--- src/rtl/alu_arbiter_if.sv ---
// Request, shared-ALU and response signals of the two-requester ALU arbiter.
interface alu_arbiter_if;
    logic        req0_valid;
    logic        req0_ready;
    logic [3:0]  req0_op;
    logic [31:0] req0_lhs;
    logic [31:0] req0_rhs;
    logic        req1_valid;
    logic        req1_ready;
    logic [3:0]  req1_op;
    logic [31:0] req1_lhs;
    logic [31:0] req1_rhs;
    logic [3:0]  alu_op;
    logic [31:0] alu_lhs;
    logic [31:0] alu_rhs;
    logic [31:0] alu_res;
    logic [3:0]  alu_flags;
    logic        resp_valid;
    logic        resp_id;
    logic [31:0] resp_res;
    logic [3:0]  resp_flags;
    logic        resp_err;
    logic        resp_ready;

    // Arbiter view
    modport slave (
        input  req0_valid, req0_op, req0_lhs, req0_rhs,
        input  req1_valid, req1_op, req1_lhs, req1_rhs,
        output req0_ready, req1_ready,
        output alu_op, alu_lhs, alu_rhs,
        input  alu_res, alu_flags,
        output resp_valid, resp_id, resp_res, resp_flags, resp_err,
        input  resp_ready
    );

    // Requester / ALU / consumer view
    modport master (
        output req0_valid, req0_op, req0_lhs, req0_rhs,
        output req1_valid, req1_op, req1_lhs, req1_rhs,
        input  req0_ready, req1_ready,
        input  alu_op, alu_lhs, alu_rhs,
        output alu_res, alu_flags,
        input  resp_valid, resp_id, resp_res, resp_flags, resp_err,
        output resp_ready
    );
endinterface

--- src/rtl/alu_arbiter.sv ---
// Two-requester arbiter in front of a shared combinational ALU.
// One operation in flight: accept in IDLE, one EXEC cycle, hold response in RESP.
module alu_arbiter #(
    parameter bit FIXED_PRIO = 1'b0
) (
    input logic          clk,
    input logic          rst_n,
    alu_arbiter_if.slave bus
);

    typedef enum logic [1:0] {StIdle, StExec, StResp} state_e;

    state_e      state_q, state_d;
    logic        last_grant_q;
    logic        id_q;
    logic [3:0]  op_q;
    logic [31:0] lhs_q;
    logic [31:0] rhs_q;
    logic [31:0] res_q;
    logic [3:0]  flags_q;
    logic        err_q;

    logic        grant_valid;
    logic        grant_id;
    logic        accept;
    logic [3:0]  sel_op;
    logic [31:0] sel_lhs;
    logic [31:0] sel_rhs;
    logic        sel_illegal;

    // Pick a winner among valid requesters and mux its operation
    always_comb begin
        grant_valid = bus.req0_valid | bus.req1_valid;
        grant_id    = 1'b0;
        if (FIXED_PRIO) begin
            grant_id = ~bus.req0_valid;
        end else if (bus.req0_valid && bus.req1_valid) begin
            grant_id = ~last_grant_q;
        end else begin
            grant_id = ~bus.req0_valid;
        end
        // rst_n gating keeps ready low for the whole reset pulse
        accept      = (state_q == StIdle) && grant_valid && rst_n;
        sel_op      = grant_id ? bus.req1_op  : bus.req0_op;
        sel_lhs     = grant_id ? bus.req1_lhs : bus.req0_lhs;
        sel_rhs     = grant_id ? bus.req1_rhs : bus.req0_rhs;
        sel_illegal = (sel_op > 4'hB);
    end

    // FSM state register
    always_ff @(posedge clk or negedge rst_n) begin
        if (!rst_n) begin
            state_q <= StIdle;
        end else begin
            state_q <= state_d;
        end
    end

    // FSM next-state logic; illegal opcodes skip EXEC
    always_comb begin
        state_d = state_q;
        unique case (state_q)
            StIdle: begin
                if (accept) begin
                    state_d = sel_illegal ? StResp : StExec;
                end
            end
            StExec: state_d = StResp;
            StResp: begin
                if (bus.resp_ready) begin
                    state_d = StIdle;
                end
            end
            default: state_d = StIdle;
        endcase
    end

    // FSM outputs: grant strobes, response bus, operand registers to the ALU
    always_comb begin
        bus.req0_ready = accept && !grant_id;
        bus.req1_ready = accept && grant_id;
        bus.resp_valid = (state_q == StResp);
        bus.resp_id    = id_q;
        bus.resp_res   = res_q;
        bus.resp_flags = flags_q;
        bus.resp_err   = err_q;
        bus.alu_op     = op_q;
        bus.alu_lhs    = lhs_q;
        bus.alu_rhs    = rhs_q;
    end

    // Operand capture on acceptance, result capture at the end of EXEC
    always_ff @(posedge clk or negedge rst_n) begin
        if (!rst_n) begin
            last_grant_q <= 1'b1;
            id_q         <= 1'b0;
            op_q         <= '0;
            lhs_q        <= '0;
            rhs_q        <= '0;
            res_q        <= '0;
            flags_q      <= '0;
            err_q        <= 1'b0;
        end else if (accept) begin
            last_grant_q <= grant_id;
            id_q         <= grant_id;
            op_q         <= sel_op;
            lhs_q        <= sel_lhs;
            rhs_q        <= sel_rhs;
            if (sel_illegal) begin
                res_q   <= '0;
                flags_q <= '0;
                err_q   <= 1'b1;
            end
        end else if (state_q == StExec) begin
            res_q   <= bus.alu_res;
            flags_q <= bus.alu_flags;
            err_q   <= 1'b0;
        end
    end

endmodule

--- src/flat_wrapper.sv ---
// flat-port wrapper written by rule: the top's interface ports become plain ports
module alu_arbiter_flat 
#(
    parameter bit FIXED_PRIO = 1'b0
)
  (clk, rst_n, bus_req0_valid, bus_req0_op, bus_req0_lhs, bus_req0_rhs, bus_req1_valid, bus_req1_op, bus_req1_lhs, bus_req1_rhs, bus_req0_ready, bus_req1_ready, bus_alu_op, bus_alu_lhs, bus_alu_rhs, bus_alu_res, bus_alu_flags, bus_resp_valid, bus_resp_id, bus_resp_res, bus_resp_flags, bus_resp_err, bus_resp_ready);
  alu_arbiter_if bus_i ();
  input logic clk;
  input logic rst_n;
  input wire logic [$bits(bus_i.req0_valid)-1:0] bus_req0_valid;
  input wire logic [$bits(bus_i.req0_op)-1:0] bus_req0_op;
  input wire logic [$bits(bus_i.req0_lhs)-1:0] bus_req0_lhs;
  input wire logic [$bits(bus_i.req0_rhs)-1:0] bus_req0_rhs;
  input wire logic [$bits(bus_i.req1_valid)-1:0] bus_req1_valid;
  input wire logic [$bits(bus_i.req1_op)-1:0] bus_req1_op;
  input wire logic [$bits(bus_i.req1_lhs)-1:0] bus_req1_lhs;
  input wire logic [$bits(bus_i.req1_rhs)-1:0] bus_req1_rhs;
  output wire logic [$bits(bus_i.req0_ready)-1:0] bus_req0_ready;
  output wire logic [$bits(bus_i.req1_ready)-1:0] bus_req1_ready;
  output wire logic [$bits(bus_i.alu_op)-1:0] bus_alu_op;
  output wire logic [$bits(bus_i.alu_lhs)-1:0] bus_alu_lhs;
  output wire logic [$bits(bus_i.alu_rhs)-1:0] bus_alu_rhs;
  input wire logic [$bits(bus_i.alu_res)-1:0] bus_alu_res;
  input wire logic [$bits(bus_i.alu_flags)-1:0] bus_alu_flags;
  output wire logic [$bits(bus_i.resp_valid)-1:0] bus_resp_valid;
  output wire logic [$bits(bus_i.resp_id)-1:0] bus_resp_id;
  output wire logic [$bits(bus_i.resp_res)-1:0] bus_resp_res;
  output wire logic [$bits(bus_i.resp_flags)-1:0] bus_resp_flags;
  output wire logic [$bits(bus_i.resp_err)-1:0] bus_resp_err;
  input wire logic [$bits(bus_i.resp_ready)-1:0] bus_resp_ready;
  assign bus_i.req0_valid = bus_req0_valid;
  assign bus_i.req0_op = bus_req0_op;
  assign bus_i.req0_lhs = bus_req0_lhs;
  assign bus_i.req0_rhs = bus_req0_rhs;
  assign bus_i.req1_valid = bus_req1_valid;
  assign bus_i.req1_op = bus_req1_op;
  assign bus_i.req1_lhs = bus_req1_lhs;
  assign bus_i.req1_rhs = bus_req1_rhs;
  assign bus_req0_ready = bus_i.req0_ready;
  assign bus_req1_ready = bus_i.req1_ready;
  assign bus_alu_op = bus_i.alu_op;
  assign bus_alu_lhs = bus_i.alu_lhs;
  assign bus_alu_rhs = bus_i.alu_rhs;
  assign bus_i.alu_res = bus_alu_res;
  assign bus_i.alu_flags = bus_alu_flags;
  assign bus_resp_valid = bus_i.resp_valid;
  assign bus_resp_id = bus_i.resp_id;
  assign bus_resp_res = bus_i.resp_res;
  assign bus_resp_flags = bus_i.resp_flags;
  assign bus_resp_err = bus_i.resp_err;
  assign bus_i.resp_ready = bus_resp_ready;
  alu_arbiter #(.FIXED_PRIO(FIXED_PRIO)) u_core (.clk(clk), .rst_n(rst_n), .bus(bus_i));
endmodule
--- config.mk ---
export PLATFORM = asap7
export DESIGN_NAME = alu_arbiter_flat
export DESIGN_NICKNAME = d
export VERILOG_FILES = /design/src/rtl/alu_arbiter_if.sv /design/src/rtl/alu_arbiter.sv /design/src/flat_wrapper.sv
export SDC_FILE = /design/constraint.sdc
export NUM_CORES = 1
export LEC_CHECK = 0
export ABC_CLOCK_PERIOD_IN_PS = 220
export BUFFER_PORTS_ARGS = -buffer_cell BUFx2_ASAP7_75t_R
export CAP_MARGIN = 0
export CORE_MARGIN = 1.2
export CORE_UTILIZATION = 40
export CORNER = TC
export CTS_CLUSTER_DIAMETER = 25
export DETAILED_ROUTE_END_ITERATION = 8
export PLACE_DENSITY = 0.72
export SETUP_SLACK_MARGIN = 10.0
export SLEW_MARGIN = 25
export SYNTH_ARGS = -nofsm -noshare
export SYNTH_HDL_FRONTEND = slang
export SYNTH_SLANG_ARGS = --single-unit
--- constraint.sdc ---
# times in ps, capacitances in fF
create_clock -name clk -period 220 [get_ports clk]
set_input_delay 44 -clock clk [delete_from_list [all_inputs] [get_ports clk]]
set_output_delay 44 -clock clk [all_outputs]
set_load 2 [all_outputs]
Word-level counts from Yosys, hierarchy flattened. Cells that the tools add are included.

Flip-flop bits (word level): 109. Bits of input ports: 177. Logic and storage cells: 45.

Order comparisons: 1. Eq/ne operators: 5. Muxes and demuxes: 17. Bitwise gates (word level): 3. Reduce and logical (&&, ||, !) cells: 10.

Operator list (number): 2-to-1 mux 32 bit (5); 2-to-1 mux 4 bit (4); 2-to-1 mux 2 bit (3); one-hot mux 2 bit (3 select lines) (1); logical AND 1 bit (5); > comparator 4 bit (second input constant) (1); 2-to-1 mux 1 bit (4); != test 2 x 1 -> 1 bit (second input constant) (2); AND reduction 2 bit (2); == test 2 x 1 -> 1 bit (second input constant) (1); == test 2 bit (second input constant) (1); zero test 2 bit (1); != test 2 bit (second input constant) (1); inverter 1 bit (2); nonzero test 2 bit (1); zero test 1 bit (1); bitwise OR 1 bit (1).

Logic depth before layout (Yosys ltp). Gate-level depths: netlist of run 1.

Depth in word-level cells: 7. Gate-level depth with buffers: 6. Gate-level depth less buffers: 4.

Worst setup path before layout of run 1. Ideal clock, no wire load.

Kind: reg-to-reg. Start: reg u_core.last_grant_q. End: reg u_core.rhs_q[10], in the netlist u_core.bus.alu_rhs[10]. Library setup time: 18.8 ps. Data arrival time: 221.0 ps. Slack: -19.7 ps. Cell stages (with the launch flop): 7. Path buffers: 2. Path through: DFFASRHQNx1 -> NAND2x2 -> BUFx3 -> BUFx2 -> AND3x1 -> AO21x1 -> OA21x2.

Word-level cells in the longest chain between the ends: 3.

Ends and longest elaborated chain: start: declaration (RTL line alu_arbiter.sv:14) `logic last_grant_q;`; start signal: assignment (RTL line alu_arbiter.sv:104) `last_grant_q <= grant_id;`; inverter 1 bit (RTL line alu_arbiter.sv:38) `grant_id = ~last_grant_q;`; 2-to-1 mux 1 bit (RTL line alu_arbiter.sv:37) `end else if (bus.req0_valid && bus.req1_valid) begin`; 2-to-1 mux 32 bit (RTL line alu_arbiter.sv:46) `sel_rhs = grant_id ? bus.req1_rhs : bus.req0_rhs;`; end signal: assignment (RTL line alu_arbiter.sv:108) `rhs_q <= sel_rhs;`; end: declaration (RTL line alu_arbiter.sv:18) `logic [31:0] rhs_q;`.

Every way passes these cells. A chain may end at the register's enable or synchronous reset.

Worst setup path after layout of run 1.
Start: reg u_core.state_q[1]. End: out bus_req1_ready.

Word-level cells in the longest chain between the ends: 4.

Ends and longest elaborated chain: start: declaration (RTL line alu_arbiter.sv:13) `state_e state_q, state_d;`; start signal: assignment (RTL line alu_arbiter.sv:53) `state_q <= StIdle;`; start signal: assignment (RTL line alu_arbiter.sv:55) `state_q <= state_d;`; zero test 2 bit (RTL line alu_arbiter.sv:43) `accept = (state_q == StIdle) && grant_valid && rst_n;`; logical AND 1 bit (2 in a row) (RTL line alu_arbiter.sv:43); logical AND 1 bit (RTL line alu_arbiter.sv:81) `bus.req1_ready = accept && grant_id;`; end: declaration (RTL line flat_wrapper.sv:19) `output wire logic [$bits(bus_i.req1_ready)-1:0] bus_req1_ready;`.

Every way passes these cells.

==> impl_metrics.env, run 1 <==
export IMPL_status="complete, but fails checks"
export IMPL_violations="negative setup slack"
export IMPL_path_max_fanout=4
export IMPL_drv_cap=0
export IMPL_worstSetupPathType="flip-flop to output port"
export IMPL_cp_start_kind="flip-flop"
export IMPL_worstPathCellList="OA211x2 > AND2x4 > AND2x4 > BUFx6f"
export IMPL_cts_buffer_depth=2
export IMPL_io_pins=286
export IMPL_clk_latency_ps=67
export IMPL_syn_area_sq_um=82.5
export IMPL_initial_utilization_pct=41.1
export IMPL_ys_ff_latch=109
export IMPL_cp_arrival_ps=243
export IMPL_die_h_microns=16.8
export IMPL_wire_per_inst_microns=2.07
export IMPL_grt_max_degree=84
export IMPL_ys_types=20
export IMPL_post_dp_hpwl_mm=1.73
export IMPL_grt_pass1_vias=7517
export IMPL_drt_first_pass_iters=4
export IMPL_synth_area_leader_cell="DFFASRHQNx1"
export IMPL_synth_area_leaders="DFFASRHQNx1 (50%), AO21x1 (15%), OA21x2 (8.4%)"
export IMPL_vias=7974
export IMPL_antenna_cells=0
export IMPL_die_w_microns=16.8
export IMPL_crit_path_top_delay_cell="DFFASRHQNx1"
export IMPL_area_growth_pct=56.8
export IMPL_num_rows=52
export IMPL_synthCells=606
export IMPL_timing_final_crit_share_pct=130
export IMPL_cts_htree_levels=3
export IMPL_drt_iter0_drc=246
export IMPL_postRouteAntennaNets=0
export IMPL_ys_seq_area_share_pct=50.1
export IMPL_cts_num_sinks=109
export IMPL_final_cell_mix="BUFx2 (212), BUFx3 (202), AO21x1 (138)"
export IMPL_tritoncts="done"
export IMPL_p_leak_uw=0.105
export IMPL_io_buffer_count=285
export IMPL_totalPowerFinal_uw=3660
export IMPL_placed_cells=1089
export IMPL_yosysWarnings=1
export IMPL_setup_worst_path_end_class="output port"
export IMPL_cts_buffers=9
export IMPL_die_area_sq_um=281
export IMPL_clock_skew_ps=4.74
export IMPL_rsz0062_at_grt="true"
export IMPL_fin_cells=1234
export IMPL_fin_nets=1302
export IMPL_wl_mm=2.56
export IMPL_final_hold_violation_count=0
export IMPL_tightest_slew_ps=159
export IMPL_vdd_drop_max_uv=7310
export IMPL_worst_path_buf_inv=1
export IMPL_final_common_cell="BUFx2"
export IMPL_gp_congestion=0.553
export IMPL_grt_usage_pct=10.6
export IMPL_clk_pin_slew_ps=33
export IMPL_critical_path_required_ps=176
export IMPL_cts_root_buf="BUFx4"
export IMPL_core_area_sq_um=201
export IMPL_setup_violations=110
export IMPL_slowest_delay_ps=65
export IMPL_drive_gt1_share_pct=48.9
export IMPL_period_minus_slack_ps=287
export IMPL_slew_headroom_pct=50.5
export IMPL_hold_class="input pin to async pin"
export IMPL_drc_errors=0
export IMPL_timing_fmax_mhz=3490
export IMPL_synth_top_area_share_pct=50.1
export IMPL_final_core_util_pct=64.4
export IMPL_syn_area_per_cell_sq_um=0.136
export IMPL_via_per_inst=6.46
export IMPL_overflow=0
export IMPL_power_density_mw_per_mm2=28300
export IMPL_crit_top_cell="AND2x4"
export IMPL_setup_ws_ps=-66.7
export IMPL_path_delay_family="flip-flops"
export IMPL_grt_pass1_wl_mm=3.83
export IMPL_slew_violations=0
[synthesized netlist by cell type, drive strengths merged]
master and number:
AO21 138, DFFASRHQN 109, INV 109, AND3 69
OA21 68, BUF 56, AO32 37, NAND2 6
AND2 5, AOI21 2, AO221 1, AO31 1
NAND3 1, NOR2 1, OA211 1, OAI21 1
TIEHI 1
[state kept, by name (all words and copies together), names as in the netlist]
| signal | count |
|---|---|
| u_core.bus.resp_flags | 4 |
| u_core.bus.alu_op | 4 |
| u_core.bus.resp_err | 1 |
| u_core.bus.alu_lhs | 32 |
| u_core.bus.resp_res | 32 |
| u_core.bus.alu_rhs | 32 |
| u_core.bus.resp_id | 1 |
| u_core.state_q | 2 |
| u_core.last_grant_q | 1 |
[power by group]
part	switching (uW)	internal, uW	leakage [uW]
Combinational	933	1280	0.0826
Sequential	88.5	1020	0.0197
Clock	199	147	0.00248
Total	1220	2440	0.105
[layer usage]
metal  vias up  track usage, %  wire length, microns
M1        2981               -                     -
M2        4133            22.2                   809
M3         667            21.2                  1220
M4         191            4.02                   335
M5           2            5.02                   193
M6           0               0                     0
M7           -               0                     0
[cell type report]
class	instances	area, sq um
clock buffer	13	1.65
clock inverter	3	0.306
fill	1045	71.5
inverter	109	4.77
multi-input combinational	331	32.0
sequential	109	41.3
tap	104	3.03
tie	109	4.77
timing repair buffer	456	41.5
[cells by family (layout without fill, tap and decap cells)]
kind of cell	after synthesis	after routing	share of synthesized area, %
AND/OR/NAND/NOR	82	82	8.99
flip-flops	109	109	50.1
other	1	109	0.0530
AO/OA/AOI/OAI	249	249	29.3
buffers and inverters	165	581	11.6
[per-stage QoR]
step | hold slack, ps | cell area, sq um | TNS (ps) | worst slack (ps)
after detailed placement | 58.8 | 111 | -1786 | -21.1
after global routing | 0.836 | 129 | -5854 | -75.5
after global placement | 57.5 | 111 | -1515 | -18.1
after floorplan | 17.3 | 87.5 | -1119 | -12.1
after CTS | 0.391 | 126 | -3371 | -72.9
final | 1.97 | 129 | -4985 | -66.7
[worst reg2reg max path: cells and delay by family, from the launching register on]
family | cells | stage delay, ps
compound gates | 2 | 66
buf+inv | 4 | 89
flops | 1 | 73
simple gates | 2 | 34
[final timing paths]
check / startpoint / to / slack, ps / cells past startpoint
worst max register to register: u_core.last_grant_q$_DFFE_PN1P_ / u_core.bus.resp_res[8]$_DFFE_PN0P_ / -59 / 8
worst max-delay path: u_core.state_q[1]$_DFFE_PN0P_ / bus_req1_ready / -67 / 4
min in group clk: bus_resp_ready / u_core.state_q[1]$_DFFE_PN0P_ / 7 / 3
max in group asynchronous: rst_n / u_core.last_grant_q$_DFFE_PN1P_ / 139 / 2
worst min-delay path: rst_n / u_core.bus.resp_res[9]$_DFFE_PN0P_ / 2 / 2
worst min register to register: u_core.bus.resp_res[23]$_DFFE_PN0P_ / u_core.bus.resp_res[23]$_DFFE_PN0P_ / 66 / 2
[repair_timing]
| item | in CTS | in global routing |
|---|---|---|
| cloned | 11 | 1 |
| pin swaps | 92 | 21 |
| endpoints found under the hold margin | 36 | 0 |
| resized for setup | 161 | 28 |
| setup buffers | 45 | 42 |
| hold buffers | 36 | 0 |
| setup endpoints to repair | 212 | 216 |
Power figures use the tool's default switching activity.
==> run 2: changes to the inputs <==
Settings changed: GPL_ROUTABILITY_DRIVEN set to 0, SKIP_CTS_REPAIR_TIMING set to 1, SLEW_MARGIN 25 to not set.
==> run 2 against run 1 <==
Effect of this change:
- the run ends with negative hold slack, negative setup slack unresolved
- final area decreased by 3.0%
- global-route usage decreased by 1.1 points
- worst hold slack got worse by 3.8 ps
- non-clock buffer count decreased by 31
- die area unchanged
- register-to-register slack got worse by 7 ps
- critical path depth unchanged
- clock power decreased by 1%
- largest power group unchanged
==> impl_metrics.env, run 2 (synthesized netlist as in run 1, its figures left out) <==
export IMPL_status="complete, but fails checks"
export IMPL_violations="negative hold slack, negative setup slack"
export IMPL_antenna_cells=0
export IMPL_drt_first_pass_iters=4
export IMPL_clk_pin_slew_ps=31
export IMPL_multi_input_area_sq_um=31.8
export IMPL_drive_gt1_share_pct=47.4
export IMPL_clk_latency_ps=66
export IMPL_final_cell_mix="BUFx2 (212), BUFx3 (173), AO21x1 (138)"
export IMPL_period_minus_slack_ps=303
export IMPL_final_common_cell="BUFx2"
export IMPL_grt_usage_pct=9.57
export IMPL_drt_iter0_drc=241
export IMPL_power_density_mw_per_mm2=27800
export IMPL_die_area_sq_um=281
export IMPL_cts_htree_levels=3
export IMPL_wl_m4_microns=309
export IMPL_fin_cells=1203
export IMPL_cts_buffer_depth=2
export IMPL_timing_fmax_mhz=3310
export IMPL_totalPowerFinal_uw=3490
export IMPL_timing_hold_ws_ps=-1.84
export IMPL_slew_headroom_pct=36.1
export IMPL_via_per_inst=6.39
export IMPL_postRouteAntennaNets=0
export IMPL_hold_class="input pin to async pin"
export IMPL_tightest_slew_ps=204
export IMPL_tns_ps=-4214
export IMPL_drt_m2_wl_microns=795
export IMPL_num_rows=52
export IMPL_fin_nets=1271
export IMPL_num_fill_cells=1067
export IMPL_area_growth_pct=52.2
export IMPL_die_w_microns=16.8
export IMPL_io_pins=286
export IMPL_wire_per_inst_microns=2.02
export IMPL_setup_ws_ps=-82.6
export IMPL_critical_path_required_ps=176
export IMPL_die_h_microns=16.8
export IMPL_rsz0062_at_grt="true"
export IMPL_cp_arrival_ps=259
export IMPL_grt_pass1_wl_mm=3.46
export IMPL_wl_mm=2.43
export IMPL_placed_cells=1089
export IMPL_timing_final_crit_share_pct=138
export IMPL_setup_violations=109
export IMPL_worstSetupPathType="flip-flop to output port"
export IMPL_final_hold_violation_count=1
export IMPL_grt_max_degree=84
export IMPL_seq_area_sq_um=41.3
export IMPL_routed_wl_m3_mm=1.13
export IMPL_slew_violations=0
export IMPL_p_leak_uw=0.0982
export IMPL_vdd_drop_max_uv=7060
export IMPL_io_buffer_count=285
export IMPL_core_area_sq_um=201
export IMPL_initial_utilization_pct=41.1
export IMPL_drv_cap=0
export IMPL_cts_buffers=9
export IMPL_regToRegSetupSlack_ps=-66
export IMPL_setup_worst_path_end_class="output port"
export IMPL_drc_errors=0
export IMPL_grt_pass1_vias=6843
export IMPL_tritoncts="done"
export IMPL_clock_skew_ps=4.63
export IMPL_post_dp_hpwl_mm=1.73
export IMPL_cts_num_sinks=109
export IMPL_cp_start_kind="flip-flop"
export IMPL_vias=7682
export IMPL_path_max_fanout=4
export IMPL_overflow=0
export IMPL_final_core_util_pct=62.5
export IMPL_cts_root_buf="BUFx4"
[run 2: through the flow]
stage	setup WS (ps)	area [sq um]
2_1_floorplan	-12.1	87.5
3_3_place_gp	-18.1	111
3_5_place_dp	-21.1	111
4_1_cts	-95.1	113
5_1_grt	-92.3	126
6_report	-82.6	126
[run 2: area by class of cell]
| cell class | count | share of cell area [%] |
|---|---|---|
| flip-flops and latches | 109 | 32.9 |
| repair buffers | 425 | 30.2 |
| clock buffers | 13 | 1.31 |
| well taps | 104 | 2.42 |
| tie cells | 109 | 3.80 |
| multi-input cells | 331 | 25.3 |
| inverters | 109 | 3.81 |
| clock inverters | 3 | 0.244 |
[run 2: critical path, cell delays in order (launching register included)]
cell	delay [ps]
DFFASRHQNx1	76
OA211x2	56
AND2x4	25
AND2x4	18
BUFx6f	16
[run 2: final timing paths]
kind | end | cells past startpoint | startpoint
max in group asynchronous | u_core.last_grant_q$_DFFE_PN1P_ | 2 | rst_n
min | u_core.bus.alu_rhs[15]$_DFFE_PN0P_ | 2 | rst_n
min in group clk | u_core.state_q[1]$_DFFE_PN0P_ | 3 | bus_resp_ready
min reg2reg | u_core.bus.resp_res[23]$_DFFE_PN0P_ | 2 | u_core.bus.resp_res[23]$_DFFE_PN0P_
max | bus_req1_ready | 4 | u_core.state_q[1]$_DFFE_PN0P_
max reg2reg | u_core.bus.alu_rhs[22]$_DFFE_PN0P_ | 8 | u_core.state_q[1]$_DFFE_PN0P_
[run 2: metal layers]
| metal | track usage, % | up-vias | share of wire, % |
|---|---|---|---|
| M7 | 0 | - | 0 |
| M3 | 18.1 | 632 | 47 |
| M6 | 0 | 0 | 0 |
| M5 | 5.27 | 4 | 7.7 |
| M2 | 19.9 | 3945 | 33 |
| M4 | 4.07 | 182 | 13 |
| M1 | - | 2919 | - |
[run 2: power breakdown]
group / switching [uW] / internal, uW / leakage, uW
sequential: 89.1 / 1020 / 0.0197
combinational: 885 / 1150 / 0.0760
clock: 196 / 147 / 0.00248
total: 1170 / 2320 / 0.0982
==> run 3: changes to the inputs <==
Settings changed: ABC_CLOCK_PERIOD_IN_PS 220 to 390, CELL_PAD_IN_SITES_DETAIL_PLACEMENT set to 1, CELL_PAD_IN_SITES_GLOBAL_PLACEMENT set to 2, CORE_UTILIZATION 40 to 32, PLACE_DENSITY 0.72 to not set, PLACE_DENSITY_LB_ADDON set to 0.1.
Clock period 220 ps to 390 ps, I/O delays scaled along.
==> run 3 against run 2 <==
Effect of this change:
- the flow now finishes without violations
- sequential power decreased by 44%
- worst hold slack improved by 16 ps
- sequential cell count is the same
- clock skew is 0.43 ps lower
- non-clock buffer count is 123 lower
- combinational power fell by 56%
- via count fell by 5.9%
- die area up 21%
- largest power group unchanged
==> impl_metrics.env, run 3 (synthesized netlist as in run 1, its figures left out) <==
export IMPL_cts_root_buf="BUFx4"
export IMPL_cp_arrival_ps=284
export IMPL_vias=7226
export IMPL_overflow=0
export IMPL_clock_skew_ps=4.21
export IMPL_drv_cap=0
export IMPL_crit_path_top_delay_cell="DFFASRHQNx1"
export IMPL_drt_first_pass_iters=3
export IMPL_p_sw_share_pct=36.5
export IMPL_setup_worst_path_start="u_core.last_grant_q$_DFFE_PN1P_"
export IMPL_grt_pass1_vias=7097
export IMPL_cp_start_kind="flip-flop"
export IMPL_num_rows=58
export IMPL_wl_mm=2.54
export IMPL_p_comb_share_pct=52.3
export IMPL_drt_iter0_drc=201
export IMPL_period_minus_slack_ps=362
export IMPL_final_common_cell="BUFx2"
export IMPL_die_area_sq_um=341
export IMPL_timing_final_crit_share_pct=92.9
export IMPL_final_hold_violation_count=0
export IMPL_power_frac_seq_pct=36.8
export IMPL_cts_htree_levels=3
export IMPL_drc_errors=0
export IMPL_grt_pass1_wl_mm=3.84
export IMPL_grt_usage_pct=8.77
export IMPL_vdd_drop_max_uv=4260
export IMPL_rsz0062_at_grt="false"
export IMPL_io_pins=286
export IMPL_setup_violations=0
export IMPL_tightest_slew_ps=151
export IMPL_post_dp_hpwl_mm=1.93
export IMPL_final_cell_mix="BUFx2 (285), AO21x1 (138), INVx1 (109), DFFASRHQNx1 (109), TIEHIx1 (109)"
export IMPL_tns_ps=0
export IMPL_via_per_inst=6.61
export IMPL_cts_buffer_depth=2
export IMPL_cts_num_sinks=109
export IMPL_antenna_cells=0
export IMPL_grt_max_degree=109
export IMPL_worstPathCellList="NAND2x2 > NAND2x1 > AND2x2 > BUFx2"
export IMPL_tritoncts="done"
export IMPL_slew_violations=0
export IMPL_cts_buffers=9
export IMPL_power_switching_uw=621
export IMPL_slowest_delay_ps=85
export IMPL_timing_fmax_mhz=2760
export IMPL_r2r_start="u_core.last_grant_q$_DFFE_PN1P_"
export IMPL_regToRegSetupSlack_ps=80
export IMPL_fin_nets=1149
export IMPL_clockPowerShare_pct=10.9
export IMPL_final_core_util_pct=44.2
export IMPL_p_leak_uw=0.0722
export IMPL_hold_class="input pin to async pin"
export IMPL_area_growth_pct=34.0
export IMPL_die_w_microns=18.5
export IMPL_drive_gt1_share_pct=40.5
export IMPL_die_h_microns=18.5
export IMPL_clk_latency_ps=67
export IMPL_power_density_mw_per_mm2=15400
export IMPL_p_int_uw=1080
export IMPL_slew_headroom_pct=52.8
export IMPL_worstSetupPathType="flip-flop to output port"
export IMPL_core_area_sq_um=250
export IMPL_setup_worst_path_end_class="output port"
export IMPL_path_max_fanout=12
export IMPL_clk_pin_slew_ps=31
export IMPL_postRouteAntennaNets=0
export IMPL_status="finished, final reports clean"
export IMPL_wire_per_inst_microns=2.33
export IMPL_critical_path_required_ps=312
export IMPL_initial_utilization_pct=33.0
export IMPL_io_buffer_count=285
[run 3: per-stage QoR]
stage	worst slack [ps]	hold slack, ps	instance area (sq um)	instances	total power [uW]
after floorplan	107	51.3	87.2	714	1260
after global placement	59.5	58.8	108	1075	1530
after detailed placement	52.8	58.9	108	1075	1540
after CTS	12.2	-4.89	110	1091	1720
after global routing	15.5	10.5	111	1093	1780
final	27.8	13.8	111	1093	1700
[run 3: layer usage]
metal	wire length (microns)	track usage (%)	vias to the layer above	part of all wire, %
M1	-	-	2676	-
M2	993	19.7	3939	39
M3	1120	16.3	455	44
M4	250	3.40	156	9.8
M5	174	3.93	0	6.8
M6	0	0	0	0
M7	0	0	-	0
[run 3: power groups by stage]
| stage | logic [uW] | registers (uW) | clock network [uW] |
|---|---|---|---|
| after detailed placement | 902 | 640 | 0 |
| final | 891 | 627 | 186 |
| after floorplan | 631 | 632 | 0 |
| after global placement | 893 | 638 | 0 |
| after global routing | 943 | 635 | 199 |
| after CTS | 905 | 628 | 190 |
[run 3: area by class of cell]
| type | instances | area (sq um) |
|---|---|---|
| fill | 1768 | 140 |
| clock inverter | 5 | 0.889 |
| clock buffer | 11 | 1.30 |
| inverter | 109 | 4.77 |
| sequential | 109 | 41.3 |
| multi-input combinational | 332 | 31.7 |
| tie | 109 | 4.77 |
| timing repair buffer | 302 | 22.4 |
| tap | 116 | 3.38 |
[run 3: final timing paths]
check,end,cells past startpoint
min,u_core.bus.alu_rhs[27]$_DFFE_PN0P_,2
max in group asynchronous,u_core.last_grant_q$_DFFE_PN1P_,3
max reg2reg,u_core.bus.resp_res[2]$_DFFE_PN0P_,4
min in group clk,u_core.bus.resp_res[9]$_DFFE_PN0P_,2
max,bus_req1_ready,4
min reg2reg,u_core.bus.resp_id$_DFFE_PN0P_,1
[run 3: worst max-delay path, delay by kind of cell, from the launching register on]
kind / cells / cell delay, ps
DFF: 1 / 85
and+or+nand+nor: 3 / 107
buffers and inverters: 1 / 23
